**src/rtl/seg_sched_pkg.sv**
```systemverilog
// Shared types and helpers for the multiplexed 7-segment scan scheduler.
// Owner encoding doubles as the one-hot gnt value.
package seg_sched_pkg;

  typedef logic [3:0][7:0] frame_t;

  typedef enum logic [1:0] {
    OWN_NONE = 2'b00,
    OWN_0    = 2'b01,
    OWN_1    = 2'b10
  } owner_t;

  function automatic logic [3:0] onehot4(input logic [1:0] idx, input logic active_low);
    logic [3:0] oh;
    oh = 4'b0001 << idx;
    return active_low ? ~oh : oh;
  endfunction

  function automatic logic [3:0] dig_off(input logic active_low);
    return active_low ? 4'b1111 : 4'b0000;
  endfunction

endpackage

```
**src/rtl/seg_arb.sv**
```systemverilog
// Frame-boundary arbiter: decides the display owner only at fb and enforces
// a minimum hold of HOLD_FRAMES frames before round-robin hand-over.
module seg_arb
  import seg_sched_pkg::*;
#(
  parameter int HOLD_FRAMES = 64
) (
  input  logic       clk,
  input  logic       rst,
  input  logic [1:0] req,
  input  logic       fb,
  output logic [1:0] owner,
  output logic [1:0] owner_next
);

  localparam int HW = $clog2(HOLD_FRAMES + 1);

  owner_t        owner_q;
  owner_t        owner_d;
  logic [HW-1:0] hold_cnt_q;
  logic [HW-1:0] hold_cnt_d;
  logic          hold_expired;

  assign hold_expired = (hold_cnt_q == HW'(HOLD_FRAMES - 1));

  always_comb begin
    owner_d = owner_q;
    if (fb) begin
      case (owner_q)
        OWN_0: begin
          // A released owner re-arbitrates at once; the remaining source wins.
          if (!req[0])                     owner_d = req[1] ? OWN_1 : OWN_NONE;
          else if (req[1] && hold_expired) owner_d = OWN_1;
        end
        OWN_1: begin
          if (!req[1])                     owner_d = req[0] ? OWN_0 : OWN_NONE;
          else if (req[0] && hold_expired) owner_d = OWN_0;
        end
        default: begin
          if (req[0])      owner_d = OWN_0;
          else if (req[1]) owner_d = OWN_1;
          else             owner_d = OWN_NONE;
        end
      endcase
    end
  end

  always_comb begin
    hold_cnt_d = hold_cnt_q;
    if (owner_d != owner_q)
      hold_cnt_d = '0;
    else if (fb && !hold_expired)
      hold_cnt_d = hold_cnt_q + HW'(1);
  end

  always_ff @(posedge clk or posedge rst) begin
    if (rst) begin
      owner_q    <= OWN_NONE;
      hold_cnt_q <= '0;
    end else begin
      owner_q    <= owner_d;
      hold_cnt_q <= hold_cnt_d;
    end
  end

  assign owner      = owner_q;
  assign owner_next = owner_d;

endmodule

```
**src/rtl/seg_scan_sched.sv**
```systemverilog
// Display scan scheduler: digit scan counters, frame snapshot and registered
// segment/digit drive, with ownership decided by seg_arb at frame boundaries.
module seg_scan_sched
  import seg_sched_pkg::*;
#(
  parameter int DWELL          = 50_000,
  parameter int BLANK          = 1_000,
  parameter int HOLD_FRAMES    = 64,
  parameter int DIG_ACTIVE_LOW = 1
) (
  input  logic            clk,
  input  logic            rst,
  input  logic [1:0]      req,
  input  logic [3:0][7:0] frame0,
  input  logic [3:0][7:0] frame1,
  output logic [1:0]      gnt,
  output logic [7:0]      seg,
  output logic [3:0]      dig,
  output logic            frame_done
);

  localparam int   CW      = $clog2(DWELL);
  localparam logic ACT_LOW = (DIG_ACTIVE_LOW != 0);

  logic [CW-1:0] cnt_q, cnt_d;
  logic [1:0]    idx_q, idx_d;
  frame_t        shadow_q, shadow_d;
  logic [7:0]    seg_q, seg_d;
  logic [3:0]    dig_q, dig_d;
  logic          frame_done_q, frame_done_d;

  logic          cnt_last;
  logic          fb;
  logic [1:0]    owner;
  logic [1:0]    owner_next;

  assign cnt_last = (cnt_q == CW'(DWELL - 1));
  assign fb       = cnt_last && (idx_q == 2'd3);

  seg_arb #(
    .HOLD_FRAMES(HOLD_FRAMES)
  ) u_arb (
    .clk       (clk),
    .rst       (rst),
    .req       (req),
    .fb        (fb),
    .owner     (owner),
    .owner_next(owner_next)
  );

  always_comb begin
    cnt_d = cnt_last ? '0 : cnt_q + CW'(1);
    idx_d = cnt_last ? idx_q + 2'd1 : idx_q;
  end

  // Sources are only ever sampled here, so mid-frame edits never tear a frame.
  always_comb begin
    shadow_d = shadow_q;
    if (fb) begin
      case (owner_next)
        OWN_0:   shadow_d = frame0;
        OWN_1:   shadow_d = frame1;
        default: shadow_d = '0;
      endcase
    end
  end

  always_comb begin
    seg_d        = 8'h00;
    dig_d        = dig_off(ACT_LOW);
    frame_done_d = fb;
    if ((owner != OWN_NONE) && (cnt_q >= CW'(BLANK))) begin
      seg_d = shadow_q[idx_q];
      dig_d = onehot4(idx_q, ACT_LOW);
    end
  end

  always_ff @(posedge clk or posedge rst) begin
    if (rst) begin
      cnt_q        <= '0;
      idx_q        <= '0;
      shadow_q     <= '0;
      seg_q        <= 8'h00;
      dig_q        <= dig_off(ACT_LOW);
      frame_done_q <= 1'b0;
    end else begin
      cnt_q        <= cnt_d;
      idx_q        <= idx_d;
      shadow_q     <= shadow_d;
      seg_q        <= seg_d;
      dig_q        <= dig_d;
      frame_done_q <= frame_done_d;
    end
  end

  assign gnt        = owner;
  assign seg        = seg_q;
  assign dig        = dig_q;
  assign frame_done = frame_done_q;

endmodule

```
**config.mk**
```make
export PLATFORM = ihp-sg13g2
export DESIGN_NAME = seg_scan_sched
export DESIGN_NICKNAME = d
export VERILOG_FILES = /design/src/rtl/seg_sched_pkg.sv /design/src/rtl/seg_arb.sv /design/src/rtl/seg_scan_sched.sv
export SDC_FILE = /design/constraint.sdc
export NUM_CORES = 1
export LEC_CHECK = 0
export ABC_AREA = 1
export BUFFER_PORTS_ARGS = -buffer_cell sg13g2_buf_2
export CAP_MARGIN = 0
export CELL_PAD_IN_SITES_DETAIL_PLACEMENT = 1
export CELL_PAD_IN_SITES_GLOBAL_PLACEMENT = 2
export CORE_MARGIN = 20
export CORE_UTILIZATION = 27
export DETAILED_ROUTE_END_ITERATION = 16
export PLACE_DENSITY = 0.77
export SLEW_MARGIN = 10
export SYNTH_ARGS = -nofsm -noshare
export SYNTH_HDL_FRONTEND = slang
export SYNTH_SLANG_ARGS = --single-unit
```
**constraint.sdc**
```tcl
create_clock -name clk -period 4.9 [get_ports clk]
set_clock_uncertainty 0.1 [all_clocks]
set_input_delay 0.245 -clock clk [delete_from_list [all_inputs] [get_ports clk]]
set_output_delay 0.245 -clock clk [all_outputs]
set_load 0.02 [all_outputs]
```
# == Word-level counts from Yosys, hierarchy flattened ==
# Cells that the tools add are included.
# Widths: inputs -> output; s select.
# word_totals
reg_bits,72
in_bits,68
out_inout_bits,15
wordCells,51
# classes
addsub,3
magnitude_cmp,2
eq_ne,8
shift,1
muxes,17
bitwise,1
reduce_logical,8
# ops
cell,n
$pmux 32 s2,1
$add 16x1->16 const B,1
$bmux 8 s2,1
$eq 16x16->1 const B,1
$ge 16x10->1 const B,1
$mux 16,1
$mux 8,2
$mux 2,7
$mux 7,2
$add 7x1->7 const B,1
$eq 7x6->1 const B,1
$eq 2x2->1 const B,3
$logic_and 1x1->1,5
$eq 2x1->1 const B,2
$mux 4,1
$not 4->4,1
$pmux 2 s2,1
$reduce_bool 2->1,2
$shl 1x2->4 const A,1
$lt 2x3->1 const B,1
$add 2x1->2 const B,1
$ne 2x2->1,1
$logic_not 1->1,1
$mux 1,1

# == Longest topological paths before layout ==
# Gate-level depths: netlist of run 1.
# depth
ltp_word,8
ltp_mapped,15
mapped_depth_nobuf,13

# == Hierarchy ==
# Synthesis of run 1 repeated with hierarchy kept, for this count alone.
# hier_totals
cells_unflattened,364
area_unflattened_um2,6107.3
# by_module_without_submodules
module,n_inst,cells_per_inst,area_each_um2,seq_area_each_um2
seg_scan_sched,1,292,5125.7,3086.3
seg_arb,1,72,981.6,440.9

# == Worst setup path before layout of run 1 ==
# Ideal clock, no wire load.
# synth_timing
path_kind,register to register
from,reg cnt_q[0]
to,reg shadow_q[0] (netlist bit)
setup_time_ns,0.117
arrival_ns,1.236
required_ns,4.683
setup_slack_ns,3.447
path_stages_with_launch,13
n_path_buf,2
period_less_slack_ns,1.453
path_cell_list,dfrbpq_1 -> nand2_2 -> nor3_2 -> nand3_1 -> buf_4 -> nor2_2 -> nor2_1 -> a21oi_2 -> buf_8 -> nand3_1 -> nand2_1 -> nand2_1 -> nand2_1
# synth_between
elab_chain_len,5
elab_cells_between_ends,6
cone_classes,eq/ne: 3; mux: 2; reduce/logical: 1
# synth_lines
item,line_no,text
"start, declared",seg_scan_sched.sv:25,"logic [CW-1:0] cnt_q, cnt_d;"
"start signal, assigned",seg_scan_sched.sv:87,cnt_q <= cnt_d;
$eq 16x16->1 *,seg_scan_sched.sv:37,assign cnt_last = (cnt_q == CW'(DWELL - 1));
$logic_and 1x1->1 *,seg_scan_sched.sv:38,assign fb = cnt_last && (idx_q == 2'd3);
$mux 2,seg_arb.sv:28,if (fb) begin
$eq 2x2->1 / $eq 2x1->1 (equally long branches),seg_scan_sched.sv:60,case (owner_next)
$pmux 32 s2,seg_scan_sched.sv:60,
"end signal, assigned",seg_scan_sched.sv:89,shadow_q <= shadow_d;
"end, declared",seg_scan_sched.sv:27,"frame_t shadow_q, shadow_d;"
# Every way passes the cells marked *; elsewhere a longest branch is shown, timed or not.
# A chain may end at the register's enable or synchronous reset.

# == Final worst setup path of run 1 ==
# layout_timing
from,reg cnt_q[0]
to,reg shadow_q[21] (netlist bit)
# The elaborated chain is that of the path after synthesis.

==> results of run 1 <==
[synth_stat cells, types with 4 or more instances]
cell type	number
inv_1	35
dfrbpq_1	72
a21oi_1	13
nand2_1	157
nor2_1	30
nor2b_1	5
a22oi_1	16
nand3_1	76
nor3_1	18
buf_2	9
o21ai_1	6
xnor2_1	10
buf_8	4
nand2_2	5
buf_1	7
[state kept, by name, summed over array words and instances, names as in the netlist]
signal,count
shadow_q,32
idx_q,2
seg,8
cnt_q,16
frame_done,1
u_arb.hold_cnt_q,7
u_arb.owner,2
dig,4
[power by group through the flow]
stage                     clock network, mW  logic [mW]  registers [mW]
after global placement                    0      0.0486           0.760
after floorplan                           0      0.0227           0.761
after detailed placement                  0      0.0494           0.760
final                                 0.697      0.0494           0.754
after global routing                  0.729      0.0549           0.753
after CTS                             0.708      0.0498           0.754
[worst paths after layout]
| kind | end | slack (ns) | cells after the start |
|---|---|---|---|
| max | shadow_q[21] | 2.45 | 14 |
| min | shadow_q[16] | 0.10 | 5 |
| max reg2reg | shadow_q[21] | 2.45 | 14 |
| min reg2reg | cnt_q[2] | 0.18 | 1 |
| max in group asynchronous | idx_q[1] | 3.91 | 5 |
| min in group asynchronous | frame_done | 0.12 | 2 |
[routing by layer]
layer	up-vias	track usage [%]	part of all wire, %
Metal1	1875	-	-
Metal4	0	0.06667	0.60
Metal5	-	0	0
Metal3	22	8.835	42
Metal2	1600	15.04	58
[cell type report]
class	instances	area, µm²
clock buffer	17	749.3
fill	1833	16290
timing repair buffer	123	1041
sequential	72	3527
multi-input combinational	352	3001
inverter	36	197.8
clock inverter	8	43.55
[per-stage QoR]
step	cell area [µm²]	std cells
floorplan	6967	481
global placement	7767	583
detailed placement	7767	583
CTS	8560	608
global route	8560	608
finish	8560	608
[worst reg2reg max path, delay by kind of cell (launching register included)]
family | cells | stage delay (ns)
buffers and inverters | 4 | 0.69
flip-flops | 1 | 0.21
AND/OR/NAND/NOR | 10 | 1.35
[cell families (layout without fill, tap and decap cells)]
logic type	count (synthesis)	in the layout
compound gates	38	38
xor+xnor	13	13
flops	72	72
simple gates	301	301
buf+inv	57	184
==> run summary, run 1 <==
Clock Tree Buf Depth = 2
simple-gate portion of the synthesized area = 34.82%
initial antenna violation count = 0
Final GP Congestion = 0.5595
DR vias/cell = 5.752
commonest cells after routing, fill and taps aside = nand2_1 (157), buf_2 (82), nand3_1 (76)
Synth Register Bits = 72
total CTS buffers = 17
Final setup viols = 0
Worst Path Buf+Inv = 4
switching share of power = 15.40%
Data arrival, critical path = 2.53 ns
syn avg cell area = 14.49 µm²
clock slew at reported path FFs = 0.03 ns
WL/cell = 27.80 µm
post-synthesis sequential area ratio = 50.63%
Final WS setup = 2.448 ns
main combinational cell family by area after synthesis = simple AND/OR/NAND/NOR gates
largest net degree at the start of global routing = 17
Hold WS = 0.1028 ns
ys flop type = dfrbpq_1
initial core utilization = 28.04%
# DRC = 0
row cnt = 41
Setup CP Type = reg -> reg
VDD IR max = 1.916 mV
Max stage delay cell, worst path = nand3_1
most common cell after layout, fill and taps aside = nand2_1
post-cts hold buffer count = 0
grt ovf = 0
Final HPWL DP = 13510 µm
violations in the final reports = max-fanout violations
library cells used by synthesis = 26
number of global-route vias before repair = 3824
critical path's top delay family = simple AND/OR/NAND/NOR gates
syn_nets = 549
Antenna Diode Count = 0
GRT Util Overall = 5.814%
synth top area cells = dfrbpq_1 (51%), nand2_1 (16%), nand3_1 (9.9%), nor2_1 (3.1%), inv_1 (2.7%)
max-cap check violation count = 0
postcts setup bufs = 0
TritonCTS clock tree = done
WL Metal2 = 9739 µm
first-pass GRT wire length = 26230 µm
max incr delay on CP = 0.35 ns
Final ANT Viol Nets = 0
worst slew pin tran = 0.3743 ns
post-layout minimum cycle time = 2.452 ns
Well Taps = 0
clock network power share = 46.5%
Max FO, Critical Path = 8
routed wl Metal3 = 7062 µm
final hold vios = 0
Final Max Slew Viols = 0
I/O Pins = 83
area delta synth->final = 22.86%
Post-Synthesis Cell Area = 6967 µm²
setup_tns = 0 ns
Die X = 200.6 µm
wire length on Metal4 = 102 µm
PD cells = 175.2 nW/µm²
crit start category = flip-flop
outcome = complete, but fails checks
HP Class = in -> reg
Syn Inst Count = 481
post-synthesis compound-gate area fraction = 5.539%
RSZ-0062 raised after global routing = false
total routed wirelength = 16900 µm
Synth area leader = dfrbpq_1
Internal Power = 1.268 mW
nets = 670
switching pwr = 0.2310 mW
hold_sp = frame1[16]
relative slew slack = 85.07%
layout cell share with drive strength beyond 1 = 17.93%
H-tree levels = 4
WP data required = 4.98 ns
fmax = 407.8 MHz
chip height = 200.6 µm
RR Startpoint = cnt_q[0]
crit path launch = cnt_q[0]
mux cell area share after synthesis = 0%
DR iter-0 viols = 118
post_cts resized = 0
Post-Place Setup Slack = 2.473 ns
via count = 3497
CP most frequent cell = nand2_1
Clk Latency, worst-skew pair = 0.30 ns
Yosys warning count = 1
Worst Setup End Kind = flip-flop
top-area cell type share of the netlist area = 50.63%
Tcrit/Tclk final = 50.04%
Final Util = 34.45%
Power Total = 1.500 mW
IO buf count = 82
crit-path cells = nand2_2, nor3_2, nand3_1, nor2_2, buf_1, inv_2, nand2_1, nand2_2, buf_1, buf_1, nand3_1, nand2_1, nand2_1, nand2_1
leakage power total = 1005 nW
root buffer cell = buf_8
max-fanout violation count = 1
sequential share of power = 50.2%
post-synthesis xor/xnor area fraction = 2.709%
CTS sink cnt = 72
DR pass1 iterations = 4
power share of the combinational group = 3.3%
Die ar. = 40260 µm²
core area = 24850 µm²
Power figures use the tool's default switching activity.
==> run 2: changes to the inputs <==
==> constraint.sdc (replaced) <==
create_clock -name clk -period 2.3 [get_ports clk]
set_clock_uncertainty 0.1 [all_clocks]
set_input_delay 0.115 -clock clk [delete_from_list [all_inputs] [get_ports clk]]
set_output_delay 0.115 -clock clk [all_outputs]
set_load 0.02 [all_outputs]
==> run summary, run 2 (same netlist as run 1, synthesis figures left out) <==
wire length on Metal4 = 313 µm
Reg with most FFs = shadow_q
hold path cells = 5
Post-Place Setup Slack = 0.3311 ns
Final Non-Filler Cells = 685
largest net degree at the start of global routing = 17
WL/cell = 27.75 µm
root buffer cell = buf_8
nets = 747
routed wl Metal3 = 7586 µm
Antenna Diode Count = 0
Die ar. = 40260 µm²
max-fanout violation count = 1
Die X = 200.6 µm
Max FO, Critical Path = 5
layout cell share with drive strength beyond 1 = 17.96%
Worst Setup End Kind = flip-flop
Data arrival, critical path = 2.25 ns
# DRC = 0
DR iter-0 viols = 141
DR pass1 iterations = 4
worst slew pin tran = 0.3552 ns
leakage power total = 947.0 nW
worst-case reg-to-reg path depth = 14
Setup CP Type = reg -> reg
number of global-route vias before repair = 4112
reg2reg setup slack = 0.13 ns
worst r2r dst = shadow_q[31]
Final GP Congestion = 0.5589
crit start category = flip-flop
relative slew slack = 85.83%
Final Max Slew Viols = 0
Well Taps = 0
Final HPWL DP = 13860 µm
DR vias/cell = 5.607
Final WS setup = 0.1284 ns
via count = 3841
Clock Tree Buf Depth = 2
violations in the final reports = max-fanout violations
initial antenna violation count = 0
outcome = complete, but fails checks
total routed wirelength = 19010 µm
chip height = 200.6 µm
clock slew at reported path FFs = 0.03 ns
CTS sink cnt = 72
fmax = 460.5 MHz
Final setup viols = 0
WL Metal2 = 11110 µm
Hold Path End = shadow_q[23]
row cnt = 41
RR Startpoint = cnt_q[0]
commonest cells after routing, fill and taps aside = nand2_1 (157), buf_2 (90), nand3_1 (76)
# fillers = 1799
core area = 24850 µm²
H-tree levels = 4
final hold vios = 0
Final ANT Viol Nets = 0
total CTS buffers = 17
PD cells = 336.5 nW/µm²
VDD IR max = 28.19 mV
area delta synth->final = 39.35%
GRT Util Overall = 6.374%
max reg flops = 32
first-pass GRT wire length = 28700 µm
Final Util = 39.08%
max-cap check violation count = 0
hold_sp = frame0[23]
HP Class = in -> reg
setup_tns = 0 ns
placed cells = 586
I/O Pins = 83
WP data required = 2.38 ns
Tcrit/Tclk final = 94.42%
grt ovf = 0
Clk Latency, worst-skew pair = 0.29 ns
TritonCTS clock tree = done
most common cell after layout, fill and taps aside = nand2_1
initial core utilization = 28.04%
post-layout minimum cycle time = 2.172 ns
IO buf count = 82
-- run 2: where the power goes --
part           internal (mW)  switching [mW]
Sequential              1.60         0.00110
Combinational          0.103          0.0699
Clock                   1.05           0.438
-- run 2: what timing repair did --
action	4_1_cts	5_1_grt
hold endpoints to repair	29	0
resized for setup	0	10
hold buffers	57	0
setup buffers	0	17
setup endpoints to repair	0	9
-- run 2: layout make-up --
type	instances	area [µm²]	share of cell area, %
multi-input combinational	352	3012	31.02
inverter	36	197.8	2.037
sequential	72	3527	36.33
clock inverter	8	43.55	0.4485
timing repair buffer	200	2179	22.44
clock buffer	17	749.3	7.718
-- run 2: worst max-delay path by stage --
stage               from            to  slack [ns]  cells after the start
6_report        cnt_q[0]  shadow_q[31]        0.13                     14
2_1_floorplan        rst      cnt_q[0]        0.62                      1
4_1_cts         cnt_q[0]  shadow_q[10]       0.008                     14
3_5_place_dp    cnt_q[0]  shadow_q[30]        0.33                     14
5_1_grt        cnt_q[13]  shadow_q[31]       -0.02                     15
3_3_place_gp    cnt_q[0]  shadow_q[21]        0.42                     13
-- run 2: critical path, stage by stage, from the launching register on --
cell and delay [ns]:
dfrbpq_1 0.21, nand2_2 0.11, nor3_2 0.14, nand3_1 0.19, nor2_2 0.17, buf_1 0.11
nor2_1 0.05, a21oi_2 0.15, buf_2 0.14, buf_1 0.12, nand3_1 0.09, nand2_1 0.04
dlygate4sd3_1 0.37, nand2_1 0.05, nand2_1 0.04
-- run 2: layer usage --
layer / GRT usage [%] / share of wire (%) / vias to the layer above
Metal3: 9.320 / 40 / 61
Metal1: - / - / 2029
Metal4: 0 / 1.6 / 0
Metal2: 17.03 / 58 / 1751
Metal5: 0 / 0 / -
-- run 2: metrics by stage --
step / total power, mW / cell area, µm² / hold WS [ns]
finish: 3.267 / 9709 / 0.01061
detailed placement: 1.726 / 7820 / 0.1805
global route: 3.353 / 9709 / 0.01110
CTS: 3.281 / 9544 / 0.004991
global placement: 1.724 / 7820 / 0.1682
floorplan: 1.670 / 6967 / 0.1578
==> run 3: changes to the inputs <==
--- a/config.mk
+++ b/config.mk
@@ -17,4 +17,5 @@
 export SLEW_MARGIN = 10
 export SYNTH_ARGS = -nofsm -noshare
 export SYNTH_HDL_FRONTEND = slang
+export SYNTH_HIERARCHICAL = 1
 export SYNTH_SLANG_ARGS = --single-unit
==> run summary, run 3 <==
outcome = complete, but fails checks
violations in the final reports = max-fanout violations
max-fanout violation count = 1
CP most frequent cell = buf_1
Final Max Slew Viols = 0
Post-Synthesis Cell Area = 6109 µm²
syn_nets = 432
Synth Register Bits = 72
post-synthesis sequential area ratio = 57.75%
reg2reg setup slack = 0.19 ns
Final HPWL DP = 11090 µm
Final GP Congestion = 0.5340
switching share of power = 15.45%
synth top area cells = dfrbpq_1 (58%), a22oi_1 (8.5%), a21oi_1 (7.3%), nor2_1 (6.2%), inv_1 (3.3%)
syn avg cell area = 16.78 µm²
Final setup viols = 0
WP data required = 2.36 ns
initial antenna violation count = 0
area delta synth->final = 44.85%
PD cells = 367.7 nW/µm²
worst-case reg-to-reg path depth = 12
Internal Power = 2.750 mW
Die ar. = 36260 µm²
clock slew at reported path FFs = 0.03 ns
first-pass GRT wire length = 24480 µm
most common cell after layout, fill and taps aside = buf_2
placed cells = 467
max reg flops = 32
routed wl Metal3 = 6546 µm
fmax = 473.9 MHz
Reg with most FFs = shadow_q
wire length on Metal4 = 410 µm
RR Startpoint = cnt_q[13]
RSZ-0062 raised after global routing = false
IO buf count = 82
via count = 3273
CTS sink cnt = 72
Worst Setup End Kind = flip-flop
DR iter-0 viols = 165
Well Taps = 0
Clock Tree Buf Depth = 2
Syn Inst Count = 364
Final Non-Filler Cells = 558
switching pwr = 0.5026 mW
worst r2r dst = shadow_q[8]
root buffer cell = buf_8
Tcrit/Tclk final = 91.74%
total routed wirelength = 16020 µm
DR vias/cell = 5.866
VDD IR max = 3.577 mV
Synth area leader = dfrbpq_1
max-cap check violation count = 0
number of global-route vias before repair = 3515
# DRC = 0
leakage power total = 846.8 nW
Worst Path Buf+Inv = 3
Setup CP Type = reg -> reg
ys flop type = dfrbpq_1
grt ovf = 0
Data arrival, critical path = 2.17 ns
nets = 620
largest net degree at the start of global routing = 17
H-tree levels = 4
final hold vios = 0
top-area cell type share of the netlist area = 57.75%
power share of the combinational group = 4.5%
row cnt = 39
crit start category = flip-flop
crit-path cells = nor2_1, and3_1, nand4_1, buf_2, nor2_2, a21o_1, nand2_1, nor2b_1, buf_1, buf_1, a22oi_1, a21oi_1
top cells by count, synth = dfrbpq_1 (72), nor2_1 (52), a21oi_1 (49)
I/O Pins = 83
clock network power share = 46.2%
worst slew pin tran = 0.3559 ns
max incr delay on CP = 0.21 ns
commonest cells after routing, fill and taps aside = buf_2 (86), dfrbpq_1 (72), dlygate4sd3_1 (64)
Max stage delay cell, worst path = dfrbpq_1
HP Class = in -> async
setup_tns = 0 ns
Antenna Diode Count = 0
DR pass1 iterations = 4
chip height = 190.4 µm
Max FO, Critical Path = 8
Die X = 190.4 µm
GRT Util Overall = 6.031%
count leader, synth = dfrbpq_1
relative slew slack = 85.81%
total CTS buffers = 17
initial core utilization = 27.58%
sequential share of power = 49.3%
WL Metal2 = 9062 µm
critical path's top delay family = simple AND/OR/NAND/NOR gates
library cells used by synthesis = 27
layout cell share with drive strength beyond 1 = 20.61%
TritonCTS clock tree = done
Yosys warning count = 4
post-layout minimum cycle time = 2.110 ns
Final ANT Viol Nets = 0
WL/cell = 28.71 µm
post_cts resized = 0
core area = 22150 µm²
Clk Latency, worst-skew pair = 0.29 ns
-- run 3: changes by cell type after synthesis, moves of 3 or more --
cell,change
a21oi_1,+36
a22oi_1,+32
buf_2,-4
buf_8,-4
nand2_1,-133
nand3_1,-69
nand4_1,+4
nor2_1,+22
nor2b_1,+10
nor3_1,-12
xnor2_1,-3
-- run 3: area by class of cell --
class                      count  area, µm²
timing repair buffer         184       2072
clock buffer                  17      749.3
inverter                      37      201.4
clock inverter                 8      43.55
sequential                    72       3527
fill                        1527      13300
multi-input combinational    240       2255
-- run 3: worst register-to-register path, stage by stage, from the launching register on --
cell	delay, ns
dfrbpq_1	0.21
nor2_1	0.12
and3_1	0.14
nand4_1	0.10
buf_2	0.12
nor2_2	0.14
a21o_1	0.18
nand2_1	0.09
nor2b_1	0.13
buf_1	0.18
buf_1	0.21
a22oi_1	0.14
a21oi_1	0.13
-- run 3: power by group through the flow --
| stage | sequential [mW] | clock (mW) | combinational, mW |
|---|---|---|---|
| 2_1_floorplan | 1.62 | 0 | 0.0239 |
| 3_3_place_gp | 1.62 | 0 | 0.0749 |
| 3_5_place_dp | 1.62 | 0 | 0.0763 |
| 4_1_cts | 1.60 | 1.52 | 0.143 |
| 5_1_grt | 1.60 | 1.57 | 0.156 |
| 6_report | 1.60 | 1.50 | 0.146 |
-- run 3: cell families after synthesis --
group | count (synthesis) | synth area share, %
buffers and inverters | 52 | 5.348
AND/OR/NAND/NOR | 127 | 17.68
flip-flops | 72 | 57.75
XOR/XNOR | 11 | 2.614
AO/OA/AOI/OAI | 102 | 16.61
-- run 3: worst max path at each step --
stage | depth (start not counted) | end | startpoint
4_1_cts | 12 | shadow_q[0] | cnt_q[10]
5_1_grt | 13 | shadow_q[8] | cnt_q[10]
3_3_place_gp | 11 | shadow_q[18] | cnt_q[0]
3_5_place_dp | 12 | shadow_q[10] | cnt_q[10]
6_report | 12 | shadow_q[8] | cnt_q[13]
2_1_floorplan | 12 | shadow_q[0] | cnt_q[0]
-- run 3: timing repair --
| action | CTS | global route |
|---|---|---|
| hold endpoints to repair | 32 | 0 |
| endpoints found under the setup margin | 0 | 21 |
| hold buffers | 64 | 0 |
| setup buffers | 0 | 2 |
-- run 3: stage by stage --
stage	cell area (µm²)	total power [mW]	utilization (%)	hold WS [ns]	setup slack, ns
floorplan	6109	1.643	-	0.1578	0.4773
global placement	6995	1.692	31.58	0.1673	0.2811
global route	8849	3.331	39.95	0.02887	0.02845
detailed placement	6995	1.693	31.58	0.1776	0.1984
CTS	8833	3.267	39.88	0.02775	0.1737
finish	8849	3.254	39.95	0.02983	0.1901
-- run 3: metal layers --
| layer | up-vias | share of wire [%] | track usage (%) |
|---|---|---|---|
| Metal1 | 1689 | - | - |
| Metal2 | 1516 | 57 | 16.04 |
| Metal3 | 68 | 41 | 8.785 |
| Metal4 | 0 | 2.6 | 0.1732 |
| Metal5 | - | 0 | 0 |
